$ cat src/rtl/ma_sched.sv
// Round-robin scheduler sharing one moving-average filter between NCH sample channels.
// Define MA_SCHED_STATS_EN to add the saturating flush_cnt output.
module ma_sched #(
  parameter int NCH   = 4,
  parameter int WIDTH = 8,
  parameter int BURST = 8
) (
  input  logic                    clk,
  input  logic                    rst_n,
  input  logic [NCH-1:0]          req_valid,
  input  logic [NCH*WIDTH-1:0]    req_data,
  output logic [NCH-1:0]          req_ready,
  output logic                    flt_flush,
  output logic [WIDTH-1:0]        flt_in_data,
  output logic                    flt_in_valid,
  input  logic [WIDTH-1:0]        flt_out_data,
  input  logic                    flt_out_valid,
  output logic [WIDTH-1:0]        rsp_data,
  output logic                    rsp_valid,
  output logic [$clog2(NCH)-1:0]  rsp_ch,
  output logic                    busy
`ifdef MA_SCHED_STATS_EN
  ,
  output logic [15:0]             flush_cnt
`endif
);

  localparam int CW = $clog2(NCH);

  typedef enum logic [1:0] {IDLE, FLUSH, STREAM} state_e;

  state_e            state_q, state_d;
  logic [CW-1:0]     grant_q, grant_d;
  logic [CW-1:0]     last_ch_q;
  logic              granted_q;
  logic [7:0]        cnt_q;
  logic [WIDTH-1:0]  rsp_data_q;
  logic              rsp_valid_q;
  logic [CW-1:0]     rsp_ch_q;

  logic [CW-1:0]     pick;
  logic              pick_found;
  int                rr_idx;
  logic [NCH-1:0]    grant_oh;
  logic              g_valid;
  logic              others_valid;
  logic              accept;
  logic              enter_stream;

  // Round-robin search starts one past the last streamed channel.
  always_comb begin
    pick       = '0;
    pick_found = 1'b0;
    rr_idx     = 0;
    for (int k = 1; k <= NCH; k++) begin
      rr_idx = int'(last_ch_q) + k;
      if (rr_idx >= NCH) rr_idx = rr_idx - NCH;
      if (!pick_found && req_valid[rr_idx[CW-1:0]]) begin
        pick_found = 1'b1;
        pick       = rr_idx[CW-1:0];
      end
    end
  end

  assign grant_oh     = {{(NCH-1){1'b0}}, 1'b1} << grant_q;
  assign g_valid      = req_valid[grant_q];
  assign others_valid = |(req_valid & ~grant_oh);
  assign accept       = (state_q == STREAM) && g_valid;
  assign grant_d      = (state_q == IDLE && pick_found) ? pick : grant_q;
  assign enter_stream = (state_d == STREAM) && (state_q != STREAM);

  always_ff @(posedge clk or negedge rst_n) begin
    if (!rst_n) state_q <= IDLE;
    else        state_q <= state_d;
  end

  always_comb begin
    state_d = state_q;
    case (state_q)
      IDLE: begin
        if (pick_found)
          state_d = (pick != last_ch_q || !granted_q) ? FLUSH : STREAM;
      end
      FLUSH: state_d = STREAM;
      STREAM: begin
        if (accept && cnt_q == 8'(BURST - 1))
          state_d = IDLE;
        else if (!g_valid && others_valid)
          state_d = IDLE;
      end
      default: state_d = IDLE;
    endcase
  end

  always_comb begin
    req_ready    = '0;
    flt_flush    = 1'b0;
    busy         = 1'b0;
    flt_in_valid = 1'b0;
    flt_in_data  = req_data[grant_q*WIDTH +: WIDTH];
    case (state_q)
      FLUSH: begin
        flt_flush = 1'b1;
        busy      = 1'b1;
      end
      STREAM: begin
        req_ready    = grant_oh;
        flt_in_valid = g_valid;
        busy         = 1'b1;
      end
      default: ;
    endcase
  end

  always_ff @(posedge clk or negedge rst_n) begin
    if (!rst_n) begin
      grant_q   <= '0;
      last_ch_q <= CW'(NCH - 1);
      granted_q <= 1'b0;
      cnt_q     <= '0;
    end else begin
      grant_q <= grant_d;
      if (state_q == IDLE && pick_found) granted_q <= 1'b1;
      if (enter_stream) begin
        last_ch_q <= grant_d;
        cnt_q     <= '0;
      end else if (accept) begin
        cnt_q <= cnt_q + 8'd1;
      end
    end
  end

  // Result registers: data and channel only move with a valid filter result.
  always_ff @(posedge clk or negedge rst_n) begin
    if (!rst_n) begin
      rsp_valid_q <= 1'b0;
      rsp_data_q  <= '0;
      rsp_ch_q    <= '0;
    end else begin
      rsp_valid_q <= flt_out_valid;
      if (flt_out_valid) begin
        rsp_data_q <= flt_out_data;
        rsp_ch_q   <= grant_q;
      end
    end
  end

  assign rsp_valid = rsp_valid_q;
  assign rsp_data  = rsp_data_q;
  assign rsp_ch    = rsp_ch_q;

`ifdef MA_SCHED_STATS_EN
  logic [15:0] flush_cnt_q;

  always_ff @(posedge clk or negedge rst_n) begin
    if (!rst_n)
      flush_cnt_q <= '0;
    else if (state_q == IDLE && state_d == FLUSH && flush_cnt_q != 16'hFFFF)
      flush_cnt_q <= flush_cnt_q + 16'd1;
  end

  assign flush_cnt = flush_cnt_q;
`endif

endmodule

$ cat config.mk
export PLATFORM = ihp-sg13g2
export DESIGN_NAME = ma_sched
export DESIGN_NICKNAME = d
export VERILOG_FILES = /design/src/rtl/ma_sched.sv
export SDC_FILE = /design/constraint.sdc
export NUM_CORES = 1
export LEC_CHECK = 0
export ABC_AREA = 1
export BUFFER_PORTS_ARGS = -buffer_cell sg13g2_buf_2
export CAP_MARGIN = 20
export CORE_MARGIN = 22
export CORE_UTILIZATION = 50
export CTS_CLUSTER_DIAMETER = 30
export DETAILED_ROUTE_END_ITERATION = 6
export PLACE_DENSITY = 0.89
export SYNTH_ARGS = -nofsm -noshare
export SYNTH_HDL_FRONTEND = slang
export SYNTH_SLANG_ARGS = --single-unit
$ cat constraint.sdc
create_clock -name clk -period 1.85 [get_ports clk]
set_input_delay 0.185 -clock clk [delete_from_list [all_inputs] [get_ports clk]]
set_output_delay 0.185 -clock clk [all_outputs]
set_load 0.05 [all_outputs]
Word level (Yosys, flattened, before mapping)
Cells that the tools add are included.

Register bits after elaboration: 26. Bits of input ports: 47. Output and inout port bits: 26. Logic and storage cells: 88.

$add $sub $neg: 9. Magnitude comparators: 9. Equal/unequal tests: 6. Shifts and indexed selects: 2. Multiplexer cells: 34. Bitwise operators: 2. Reduce and logical (&&, ||, !) cells: 18.

Operators with widths (count): variable part select 32 x 6 -> 8 bit (1); 2-to-1 mux 2 bit (13); 2-to-1 mux 8 bit (2); < comparator 2 x 3 -> 1 bit (second input constant) (5); 2-to-1 mux 1 bit (12); binary-select mux 1 bit (select 2 bit) (5); >= comparator 3 bit (second input constant) (3); adder 8 x 1 -> 8 bit (second input constant) (1); == test 8 x 3 -> 1 bit (second input constant) (1); logical AND 1 bit (8); subtractor 2 x 1 -> 2 bit (second input constant) (4); adder 2 x 2 -> 3 bit (second input constant) (2); one-hot mux 2 bit (3 select lines) (1); logical NOT 1 bit (5); adder 2 x 3 -> 4 bit (second input constant) (1); AND 4 bit (1); == test 2 bit (second input constant) (2); >= comparator 4 x 3 -> 1 bit (second input constant) (1); 2-to-1 mux 4 bit (1); NOT 4 bit (1); OR reduction 4 bit (1); left shift 1 x 2 -> 4 bit (first input constant) (1); adder 2 x 1 -> 3 bit (second input constant) (1); == test 2 x 1 -> 1 bit (second input constant) (1); 6 further kinds (6).

Depth between registers and ports, before layout
Gate-level depths: netlist of the first run.

Depth in word-level cells: 23. Mapped depth: 15.

Worst setup path after synthesis of the first run
Ideal clock, no wire load.

Kind: register -> register. Start point: register grant_q[1]. End point: register cnt_q[0]. Library setup time: 0.119 ns. Arrival time: 1.302 ns. Data required time: 1.731 ns. Setup slack: 0.429 ns. Stages on the path, launching flop included: 13. Buffers on the path: 0. Period minus slack after synthesis: 1.421 ns. Path through: dfrbpq_1 inv_4 nor2_2 a22oi_1 a21oi_2 inv_4 nor2_2 nand3_1 a21oi_2 nand2_2 nand2_2 inv_4 nor2_2.

Longest elaborated chain between the ends: 11. Elaborated cells on any way between the ends: 17. Classes of those cells: eq/ne (1); shift (1); mux (6); bitwise (2); reduce/logical (7).

RTL lines: start, declared (RTL line 33) `logic [CW-1:0] grant_q, grant_d;`; start signal, assigned (RTL line 122) `grant_q <= grant_d;`; left shift 1 x 2 -> 4 bit (RTL line 65) `assign grant_oh = {{(NCH-1){1'b0}}, 1'b1} << grant_q;`; NOT 4 bit (RTL line 67) `assign others_valid = |(req_valid & ~grant_oh);`; AND 4 bit (RTL line 67); OR reduction 4 bit (RTL line 67); logical AND 1 bit (RTL line 88) `else if (!g_valid && others_valid)`; 2-to-1 mux 2 bit (RTL line 88); 2-to-1 mux 2 bit (*) (RTL line 86) `if (accept && cnt_q == 8'(BURST - 1))`; one-hot mux 2 bit (3 select lines) (*) (RTL line 79) `case (state_q)`; via state_d[1] (RTL line 32) `state_e state_q, state_d;`; == test 2 bit (*) (RTL line 70) `assign enter_stream = (state_d == STREAM) && (state_q != STREAM);`; logical AND 1 bit (*) (RTL line 70); 2-to-1 mux 8 bit / nonzero test 2 bit (equally long branches); end signal, assigned (RTL line 128) `cnt_q <= cnt_q + 8'd1;`; end, declared (RTL line 36) `logic [7:0] cnt_q;`.

Mark *: on every way through the listed nets, which the timed path passes. The rest lies on a longest branch. The select of a mux whose other input is x is not followed. A chain may end at the register's enable or synchronous reset.

Worst setup path after layout of the first run
Start point: register last_ch_q[0]. End point: register cnt_q[1].

Longest elaborated chain between the ends: 23. Elaborated cells on any way between the ends: 47. Classes of those cells: add/sub (8); order compare (4); eq/ne (2); mux (24); reduce/logical (9).

RTL lines: start, declared (RTL line 34) `logic [CW-1:0] last_ch_q;`; start signal, assigned (RTL line 118) `last_ch_q <= CW'(NCH - 1);`; start signal, assigned (RTL line 125) `last_ch_q <= grant_d;`; adder 2 x 1 -> 3 bit (RTL line 56) `rr_idx = int'(last_ch_q) + k;`; >= comparator 3 bit / subtractor 2 x 1 -> 2 bit (equally long branches) (RTL line 57) `if (rr_idx >= NCH) rr_idx = rr_idx - NCH;`; 2-to-1 mux 2 bit (RTL line 57); binary-select mux 1 bit (select 2 bit) (RTL line 58) `if (!pick_found && req_valid[rr_idx[CW-1:0]]) begin`; 2-to-1 mux 1 bit (not written as such) (RTL line 58); 2-to-1 mux 1 bit (RTL line 58); logical NOT 1 bit (RTL line 58); logical AND 1 bit (RTL line 58); [8 not listed]; logical OR 1 bit (RTL line 82) `state_d = (pick != last_ch_q || !granted_q) ? FLUSH : STREAM;`; 2-to-1 mux 2 bit (RTL line 82); 2-to-1 mux 2 bit (*) (RTL line 81) `if (pick_found)`; one-hot mux 2 bit (3 select lines) (*) (RTL line 79); via state_d[1] (RTL line 32); == test 2 bit (*) (RTL line 70); logical AND 1 bit (*) (RTL line 70); 2-to-1 mux 8 bit / nonzero test 2 bit (equally long branches).

Marks and branches as above.

==> out/results.tsv, run 1 <==
metric	value	unit
Worst-Skew Late Latency	190	ps
Synth Register Bits	26	
Routed WL	6.91	mm
crit path kind	reg -> reg	
Min-Delay Path Class	in -> reg	
DR vias	1590	
Synth cell types	27	
All-Layer GR Usage	6.78	%
final setup fails	0	
share of layout cells above drive strength 1	37.2	%
die height	121	µm
total clock sinks	26	
worst path required time	1930	ps
starting density of the core	51.2	%
Synth Instances	210	
vias in the first global route	1680	
DRT Pass-1 Iters	4	
switching power	1.20	mW
critical path's largest stage delay	240	ps
drt first-iter violations	73	
first-pass GRT wire length	10.7	mm
RSZ-0062 raised after global routing	false	
Design Area, Final	3760	µm²
CP delay by family, top	simple AND/OR/NAND/NOR gates	
Tightest Pin Transition	220	ps
I/O pins	73	
die footprint	14700	µm²
Critical-path top delay cell	dfrbpq_1	
Detail Placement HPWL	5.88	mm
Final Hold Vio Count	0	
outcome	completed	
WL Metal4	55	µm
switching share of total power	44.7	%
Min-Delay Startpoint	flt_out_valid	
most frequent cell after synthesis	nand2_1	
initial antenna violation count	0	
largest net degree at the start of global routing	9	
largest cells by area after synthesis	dfrbpq_1 43%, nand2_1 9.7%, nor2_1 6.3%	
GRT overflow	0	
Clock Tree Buf Depth	2	
Final TNS setup	0	ps
post-cts repair resize count	0	
wire length on Metal3	2.95	mm
Filler cells	303	
Critical Path Source	last_ch_q[0]$_DFFE_PN1P_	
CP cell instances	buf_1, inv_2, nand2_1, nand2_2, nor2_2, inv_1, nor2_1, nand2_1, nor2b_1, nor3_2, nand3_1, nand2_2, nand2_2, inv_4, nor2_2	
CP Capture Type	register	
CTS root buffer	buf_4	
n_diodes	0	
Gate power share	55.0	%
CP most frequent cell	nand2_2	
syn avg cell area	14.3	µm²
post-cts hold buffer count	0	
most frequent cells after synthesis	40 x nand2_1, 26 x dfrbpq_1, 26 x nor2_1	
Nets	343	
sequential power share	36.9	%
peak fanout along the critical path	8	
TritonCTS Buffers	5	
Slew Viols, Final	0	
max-fanout violation count	0	
Clock Skew	1.90	ps
Finished Core Util	64.3	%
H-tree Lvls	2	
gpl congestion	0.608	
placed cell area	3670	µm²
Setup Fix Bufs, Post-CTS	0	
CTS clock-pin slew for the worst setup and hold paths	50	ps
Max Fclk	639	MHz
Tot Pwr	2.69	mW
max cap viols	0	
Crit path buffers/inverters	4	
final worst path period share	84.6	%
clock network power share	8.0	%
Die X-Extent	121	µm
Area Growth Syn to Fin	25.5	%
IO Port Bufs	72	
Synth Flop Type	dfrbpq_1	
pwr/cell area	716	nW/µm²
row count	20	
Hold Slack	131	ps
area leader, netlist	dfrbpq_1	
Power Internal	1.49	mW
Critical Path Start Type	register	
Synth top area share	42.6	%
wire length per cell	23.3	µm
sequential share of the synthesized area	42.6	%
YS warnings	1	
CTS tree	done	
Metal2 wire length	3.91	mm
VDD IR max	16200	µV
Leak Pwr	154	nW
post-synth net total	257	
minimum clock period	1560	ps
Via density	5.37	
reg2reg start	last_ch_q[0]$_DFFE_PN1P_	
Post-DRT Antenna Nets	0	
core area	5840	µm²
synthesized cell area	2990	µm²
DRC	0	
Rel. slew slack	91.2	%
Critical Path AT	1640	ps
# Taps	0	
[placed cells by master, fill, tap and decap left out, types with 3 or more instances in the layout]
| cell type | synthesis | routed |
|---|---|---|
| buf_2 | 0 | 72 |
| nand2_1 | 40 | 40 |
| nor2_1 | 26 | 26 |
| dfrbpq_1 | 26 | 26 |
| inv_1 | 20 | 22 |
| a22oi_1 | 17 | 17 |
| nor2_2 | 16 | 16 |
| nand3_1 | 10 | 10 |
| buf_1 | 1 | 10 |
| mux2_1 | 8 | 8 |
| a21oi_1 | 6 | 6 |
| xnor2_1 | 6 | 6 |
| buf_4 | 1 | 5 |
| inv_2 | 4 | 4 |
| nand2_2 | 4 | 4 |
| inv_4 | 4 | 4 |
| nor3_1 | 3 | 3 |
| xor2_1 | 3 | 3 |
[worst paths after layout]
| kind | endpoint | slack [ps] | depth (start not counted) |
|---|---|---|---|
| worst max-delay path | cnt_q[1]$_DFFE_PN0P_ | 290 | 15 |
| worst min-delay path | rsp_valid$_DFF_PN0_ | 130 | 1 |
| worst max register to register | cnt_q[1]$_DFFE_PN0P_ | 290 | 15 |
| worst min register to register | rsp_ch[1]$_DFFE_PN0P_ | 310 | 2 |
| max in group asynchronous | cnt_q[1]$_DFFE_PN0P_ | 1360 | 2 |
| min in group asynchronous | rsp_data[3]$_DFFE_PN0P_ | 210 | 1 |
[state kept, by name, summed over array words and instances, names as in the netlist]
register / cells
cnt_q: 8
last_ch_q: 2
rsp_ch: 2
grant_q: 2
rsp_valid: 1
granted_q: 1
rsp_data: 8
state_q: 2
[routing by layer]
layer	vias up	GRT usage [%]	part of all wire (%)
Metal4	0	0	0.80
Metal2	702	18.2	57
Metal3	16	10.0	43
Metal5	-	0	0
Metal1	872	-	-
[cell type report]
cell class              instances  area (µm²)  area share, %
clock inverters                 2        10.9          0.290
multi-input cells             153        1490           39.7
clock buffers                   5        72.6           1.93
inverters                      28         181           4.83
flip-flops and latches         26        1270           33.9
repair buffers                 82         726           19.3
[worst register-to-register path: stages (launching register included)]
cell and delay [ps]:
dfrbpq_1 240, buf_1 170, inv_2 90, nand2_1 60
nand2_2 60, nor2_2 100, inv_1 60, nor2_1 60
nand2_1 50, nor2b_1 90, nor3_2 80, nand3_1 110
nand2_2 60, nand2_2 90, inv_4 90, nor2_2 40
[power groups by stage]
stage | Combinational [mW] | Clock [mW] | Sequential (mW)
after detailed placement | 1.47 | 0 | 1.01
after floorplan | 1.07 | 0 | 1.03
after global routing | 1.62 | 0.240 | 1.00
after global placement | 1.44 | 0 | 0.998
final | 1.48 | 0.216 | 0.994
after CTS | 1.48 | 0.220 | 0.994
[through the flow]
stage | std cells | worst slack, ps
after floorplan | 210 | 429
after global routing | 296 | 129
after global placement | 289 | 385
after CTS | 296 | 302
after detailed placement | 289 | 311
final | 296 | 285
[cells by family after synthesis]
| family | count (synthesis) | share of synthesized area [%] |
|---|---|---|
| mux | 8 | 4.85 |
| simple gates | 110 | 31.3 |
| compound gates | 26 | 9.37 |
| buf+inv | 31 | 7.58 |
| xor+xnor | 9 | 4.36 |
| flops | 26 | 42.6 |
No activity file was read; power rests on OpenSTA's default activity.
==> run 2: changes to the inputs <==
Clock period 1.85 ns to 1.5 ns, I/O delays scaled along.
==> out/results.tsv, run 2 (synthesized netlist as in run 1, its figures left out) <==
metric	value	unit	change
outcome	completed		
CTS root buffer	buf_4		
Rel. slew slack	91.6	%	+0.37 points
Slew Viols, Final	0		unchanged
H-tree Lvls	2		unchanged
starting density of the core	51.2	%	unchanged
Tightest Pin Transition	211	ps	-9.35 ps
switching power	1.57	mW	+31%
GRT overflow	0		unchanged
switching share of total power	44.7	%	about the same
All-Layer GR Usage	6.86	%	+0.079 points
Hold Slack	103	ps	-28.0 ps
post-cts hold buffer count	0		unchanged
row count	20		unchanged
Critical Path AT	1500	ps	-140 ps
DR vias	1665		+4.7%
wire length per cell	23.9	µm	+2.5%
R2R setup slack	80	ps	-210 ps
Critical-path top delay cell	dfrbpq_2		
final setup fails	0		unchanged
Clock Skew	5.82	ps	+3.93 ps
core area	5840	µm²	unchanged
I/O pins	73		unchanged
max-fanout violation count	0		unchanged
wire length on Metal3	3.01	mm	+2.2%
Design Area, Final	3910	µm²	+4.0%
Filler cells	296		-2.3%
crit path kind	reg -> reg		
Clock Tree Buf Depth	2		unchanged
Via density	5.37		about the same
vias in the first global route	1631		-2.9%
IO Port Bufs	72		unchanged
Hold EP	rsp_valid$_DFF_PN0_		
gpl congestion	0.609		+0.12%
pwr/cell area	901	nW/µm²	+26%
total clock sinks	26		unchanged
Worst Hold Depth	1		unchanged
DRC	0		unchanged
Post-DRT Antenna Nets	0		unchanged
peak fanout along the critical path	8		unchanged
Die X-Extent	121	µm	unchanged
commonest cells after routing, fill and taps aside	73 x buf_2, 39 x nand2_1, 24 x dfrbpq_1, 22 x inv_1, 22 x buf_1		
Critical Path Start Type	register		
CTS tree	done		
die height	121	µm	unchanged
Finished Core Util	66.9	%	+2.5 points
clock network power share	7.7	%	-0.3 points
Gate power share	57.1	%	+2.1 points
Min-Delay Path Class	in -> reg		
CP cell instances	buf_8, xor2_1, nor2_2, nor2_2, nor2b_2, nor2_1, nor3_2, nand3_1, nand2_2, nand2_2, inv_4, nor2_2		
placed cell area	3690	µm²	+0.40%
TritonCTS Buffers	5		unchanged
die footprint	14700	µm²	unchanged
max cap viols	0		unchanged
largest net degree at the start of global routing	9		unchanged
VDD IR max	10500	µV	-35%
worst setup margin	76.1	ps	-209 ps
CTS clock-pin slew for the worst setup and hold paths	50	ps	about the same
most common cell after layout, fill and taps aside	buf_2		
Final Hold Vio Count	0		unchanged
minimum clock period	1420	ps	-141 ps
critical path's largest stage delay	250	ps	about the same
r2r worst-path depth	12		-3
reg2reg start	last_ch_q[0]$_DFFE_PN1P_		
Leak Pwr	145	nW	-5.8%
Detail Placement HPWL	5.99	mm	+1.9%
Min-Delay Startpoint	flt_out_valid		
R2R Path End	cnt_q[0]$_DFFE_PN0P_		
n_diodes	0		unchanged
first-pass GRT wire length	10.9	mm	+1.4%
Area Growth Syn to Fin	30.5	%	
Nets	357		+4.1%
initial antenna violation count	0		unchanged
dpl ws	15.2	ps	-296 ps
drt first-iter violations	69		-5.5%
worst path required time	1580	ps	-350 ps
CP most frequent cell	nor2_2		
Power Internal	1.95	mW	+31%
WL Metal4	68	µm	+24%
Max Fclk	702	MHz	+9.9%
CP Capture Type	register		
Worst-Skew Late Latency	190	ps	about the same
share of layout cells above drive strength 1	38.7	%	+1.5 points
Tot Pwr	3.52	mW	+31%
sequential power share	35.2	%	-1.7 points
final worst path period share	94.9	%	+10 points
DRT Pass-1 Iters	4		unchanged
Metal2 wire length	4.33	mm	+11%
# Taps	0		unchanged
Routed WL	7.41	mm	+7.3%
-- run 2: critical path, delay by kind of cell, from the launching register on --
| family | cells | cell delay [ps] |
|---|---|---|
| and+or+nand+nor | 9 | 730 |
| DFF | 1 | 250 |
| buffers and inverters | 2 | 190 |
| xor gates and xnor gates | 1 | 140 |
-- run 2: metrics by stage --
step                      TNS, ps  cells
after floorplan                 0    210
after global placement          0    291
after detailed placement        0    291
after CTS                       0    298
after global routing         -132    310
final                           0    310
-- run 2: final cells by class --
type,count,area [µm²],area share (%)
repair buffers,96,846,21.6
flip-flops and latches,26,1280,32.7
clock buffers,5,72.6,1.86
clock inverters,2,10.9,0.279
inverters,28,185,4.74
multi-input cells,153,1520,38.8
-- run 2: worst max path at each step --
stage / startpoint / endpoint / slack (ps)
after detailed placement: last_ch_q[0]$_DFFE_PN1P_ / cnt_q[7]$_DFFE_PN0P_ / 20
after global placement: last_ch_q[0]$_DFFE_PN1P_ / cnt_q[3]$_DFFE_PN0P_ / 100
after floorplan: grant_q[1]$_DFF_PN0_ / cnt_q[0]$_DFFE_PN0P_ / 80
after global routing: last_ch_q[0]$_DFFE_PN1P_ / cnt_q[7]$_DFFE_PN0P_ / -30
final: last_ch_q[0]$_DFFE_PN1P_ / cnt_q[0]$_DFFE_PN0P_ / 80
after CTS: last_ch_q[0]$_DFFE_PN1P_ / cnt_q[7]$_DFFE_PN0P_ / 40
-- run 2: what timing repair did --
| item | CTS | global route |
|---|---|---|
| setup buffers | 0 | 12 |
| pin swaps | 0 | 4 |
| endpoints found under the setup margin | 9 | 10 |
| hold endpoints to repair | 0 | 0 |
| gates resized for setup | 1 | 11 |
-- run 2: power groups by stage --
stage                     clock [mW]  combinational [mW]  sequential [mW]
after floorplan                    0                1.31             1.27
after global placement             0                1.77             1.23
after detailed placement           0                1.82             1.24
after CTS                      0.274                1.84             1.23
after global routing           0.294                2.19             1.25
final                          0.270                2.01             1.24
-- run 2: layer usage --
| layer | global-route usage, % | share of wire [%] |
|---|---|---|
| Metal5 | 0 | 0 |
| Metal3 | 9.90 | 41 |
| Metal4 | 0 | 0.92 |
| Metal2 | 18.7 | 58 |
==> run 3: changes to the inputs <==
Settings changed: CORE_UTILIZATION 50 to 45, PLACE_DENSITY 0.89 to 0.85.
Clock period 1.5 ns to 1.3 ns, I/O delays scaled along.
==> out/results.tsv, run 3 (synthesized netlist as in run 1, its figures left out) <==
metric	value	unit	change
TritonCTS Buffers	5		unchanged
H-tree Lvls	2		unchanged
Area Growth Syn to Fin	33.9	%	
die footprint	15800	µm²	+7.0%
Critical Path Source	last_ch_q[0]$_DFFE_PN1P_		
Critical Path AT	1420	ps	-80 ps
I/O pins	73		unchanged
share of layout cells above drive strength 1	40.3	%	+1.6 points
# Taps	0		unchanged
worst setup margin	-45.5	ps	-122 ps
Final TNS setup	-370	ps	-370 ps
vias in the first global route	1730		+6.1%
commonest cells after routing, fill and taps aside	74 x buf_2, 37 x nand2_1, 31 x buf_1, 22 x dfrbpq_1		
peak fanout along the critical path	8		unchanged
max-fanout violation count	0		unchanged
Clock Skew	4.97	ps	-0.858 ps
Clock Tree Buf Depth	2		unchanged
Leak Pwr	173	nW	+19%
final worst path period share	103	%	+8.6 points
gpl congestion	0.589		-3.3%
n_diodes	0		unchanged
wire length per cell	22.3	µm	-6.8%
row count	21		+5.0%
Max Fclk	743	MHz	+5.8%
failing checks	negative setup slack		
area of the multi-input gates	1540	µm²	+1.8%
pwr/cell area	1040	nW/µm²	+15%
die height	126	µm	+3.4%
CTS clock-pin slew for the worst setup and hold paths	50	ps	about the same
max cap viols	0		unchanged
final setup fails	10		+10
Rel. slew slack	90.8	%	-0.83 points
post-cts hold buffer count	0		unchanged
reg2reg start	last_ch_q[0]$_DFFE_PN1P_		
starting density of the core	46.5	%	-4.8 points
IO Port Bufs	72		unchanged
Worst-Skew Late Latency	190	ps	about the same
initial antenna violation count	0		unchanged
most common cell after layout, fill and taps aside	buf_2		
total clock sinks	26		unchanged
Min-Delay Startpoint	flt_out_valid		
CP cell instances	buf_8, xor2_1, buf_1, nor2_2, nand3_1, inv_1, nor3_2, nor2b_2, nand3_1, nand2_2, nand2_2, inv_4, nor2_2		
All-Layer GR Usage	6.29	%	-0.57 points
Hold Slack	75.5	ps	-27.7 ps
CP Capture Type	register		
Final Hold Vio Count	0		unchanged
Post-DRT Antenna Nets	0		unchanged
Via density	5.26		-2.1%
VDD IR max	23600	µV	+120%
DRC	0		unchanged
first-pass GRT wire length	11.0	mm	+1.2%
Critical Path Start Type	register		
Critical-path top delay cell	dfrbpq_2		
RSZ-0062 raised after global routing	true		
critical path's largest stage delay	200	ps	-50 ps
FF/Latch Area	1280	µm²	+0.28%
crit path kind	reg -> reg		
Nets	366		+2.5%
DRT Pass-1 Iters	4		unchanged
Tightest Pin Transition	232	ps	+20.8 ps
outcome	finished with violations		
core area	6440	µm²	+10%
DR vias	1683		+1.1%
CTS root buffer	buf_4		
minimum clock period	1350	ps	-78.4 ps
drt first-iter violations	101		+46%
Die X-Extent	126	µm	+3.4%
Routed WL	7.13	mm	-3.8%
GRT overflow	0		unchanged
Detail Placement HPWL	5.84	mm	-2.5%
CTS tree	done		
Slew Viols, Final	0		unchanged
Filler cells	358		+21%
worst path required time	1380	ps	-200 ps
Min-Delay Path Class	in -> reg		
largest net degree at the start of global routing	9		unchanged
Tot Pwr	4.16	mW	+18%
[run 3: path summary, 6_finish.rpt]
kind	end	depth (start not counted)	slack, ps
min in group asynchronous	rsp_valid$_DFF_PN0_	1	170
worst min register to register	rsp_ch[1]$_DFFE_PN0P_	2	300
worst min-delay path	rsp_valid$_DFF_PN0_	1	80
worst max-delay path	cnt_q[7]$_DFFE_PN0P_	13	-50
worst max register to register	cnt_q[7]$_DFFE_PN0P_	13	-50
max in group asynchronous	rsp_data[5]$_DFFE_PN0P_	2	830
[run 3: metrics by stage]
stage | utilization [%] | setup WS, ps | cell area, µm² | instances
6_report | 62.3 | -45.5 | 4010 | 320
2_1_floorplan | - | -92.6 | 3000 | 210
3_5_place_dp | 59.5 | -57.5 | 3830 | 308
5_1_grt | 62.3 | -180 | 4010 | 320
4_1_cts | 61.9 | -15.1 | 3980 | 320
3_3_place_gp | 59.5 | -4.68 | 3830 | 308
[run 3: final cells by class]
| class | count | area share [%] |
|---|---|---|
| multi-input cells | 153 | 38.5 |
| flip-flops and latches | 26 | 31.9 |
| repair buffers | 105 | 22.8 |
| inverters | 28 | 4.57 |
| clock buffers | 6 | 1.99 |
| clock inverters | 2 | 0.271 |
[run 3: critical path, delay by kind of cell, from the launching register on]
family,cells,cell delay [ps]
simple gates,8,570
buf+inv,4,340
flops,1,200
xor+xnor,1,120
[run 3: power breakdown]
group	switching, mW	internal (mW)
Combinational	1.56	0.859
Sequential	0.0986	1.32
Clock	0.164	0.155
Total	1.83	2.33
[run 3: repair_timing]
| item | in CTS | in global routing |
|---|---|---|
| gates cloned | 0 | 0 |
| pin swaps | 8 | 7 |
| endpoints found under the setup margin | 11 | 11 |
| gates resized for setup | 9 | 7 |
| setup buffers | 4 | 0 |
[run 3: routing by layer]
layer / wire length (µm) / up-vias / GRT usage, %
Metal1: - / 923 / -
Metal2: 4340 / 729 / 18.0
Metal3: 2620 / 31 / 8.38
Metal4: 170 / 0 / 0
Metal5: 0 / - / 0
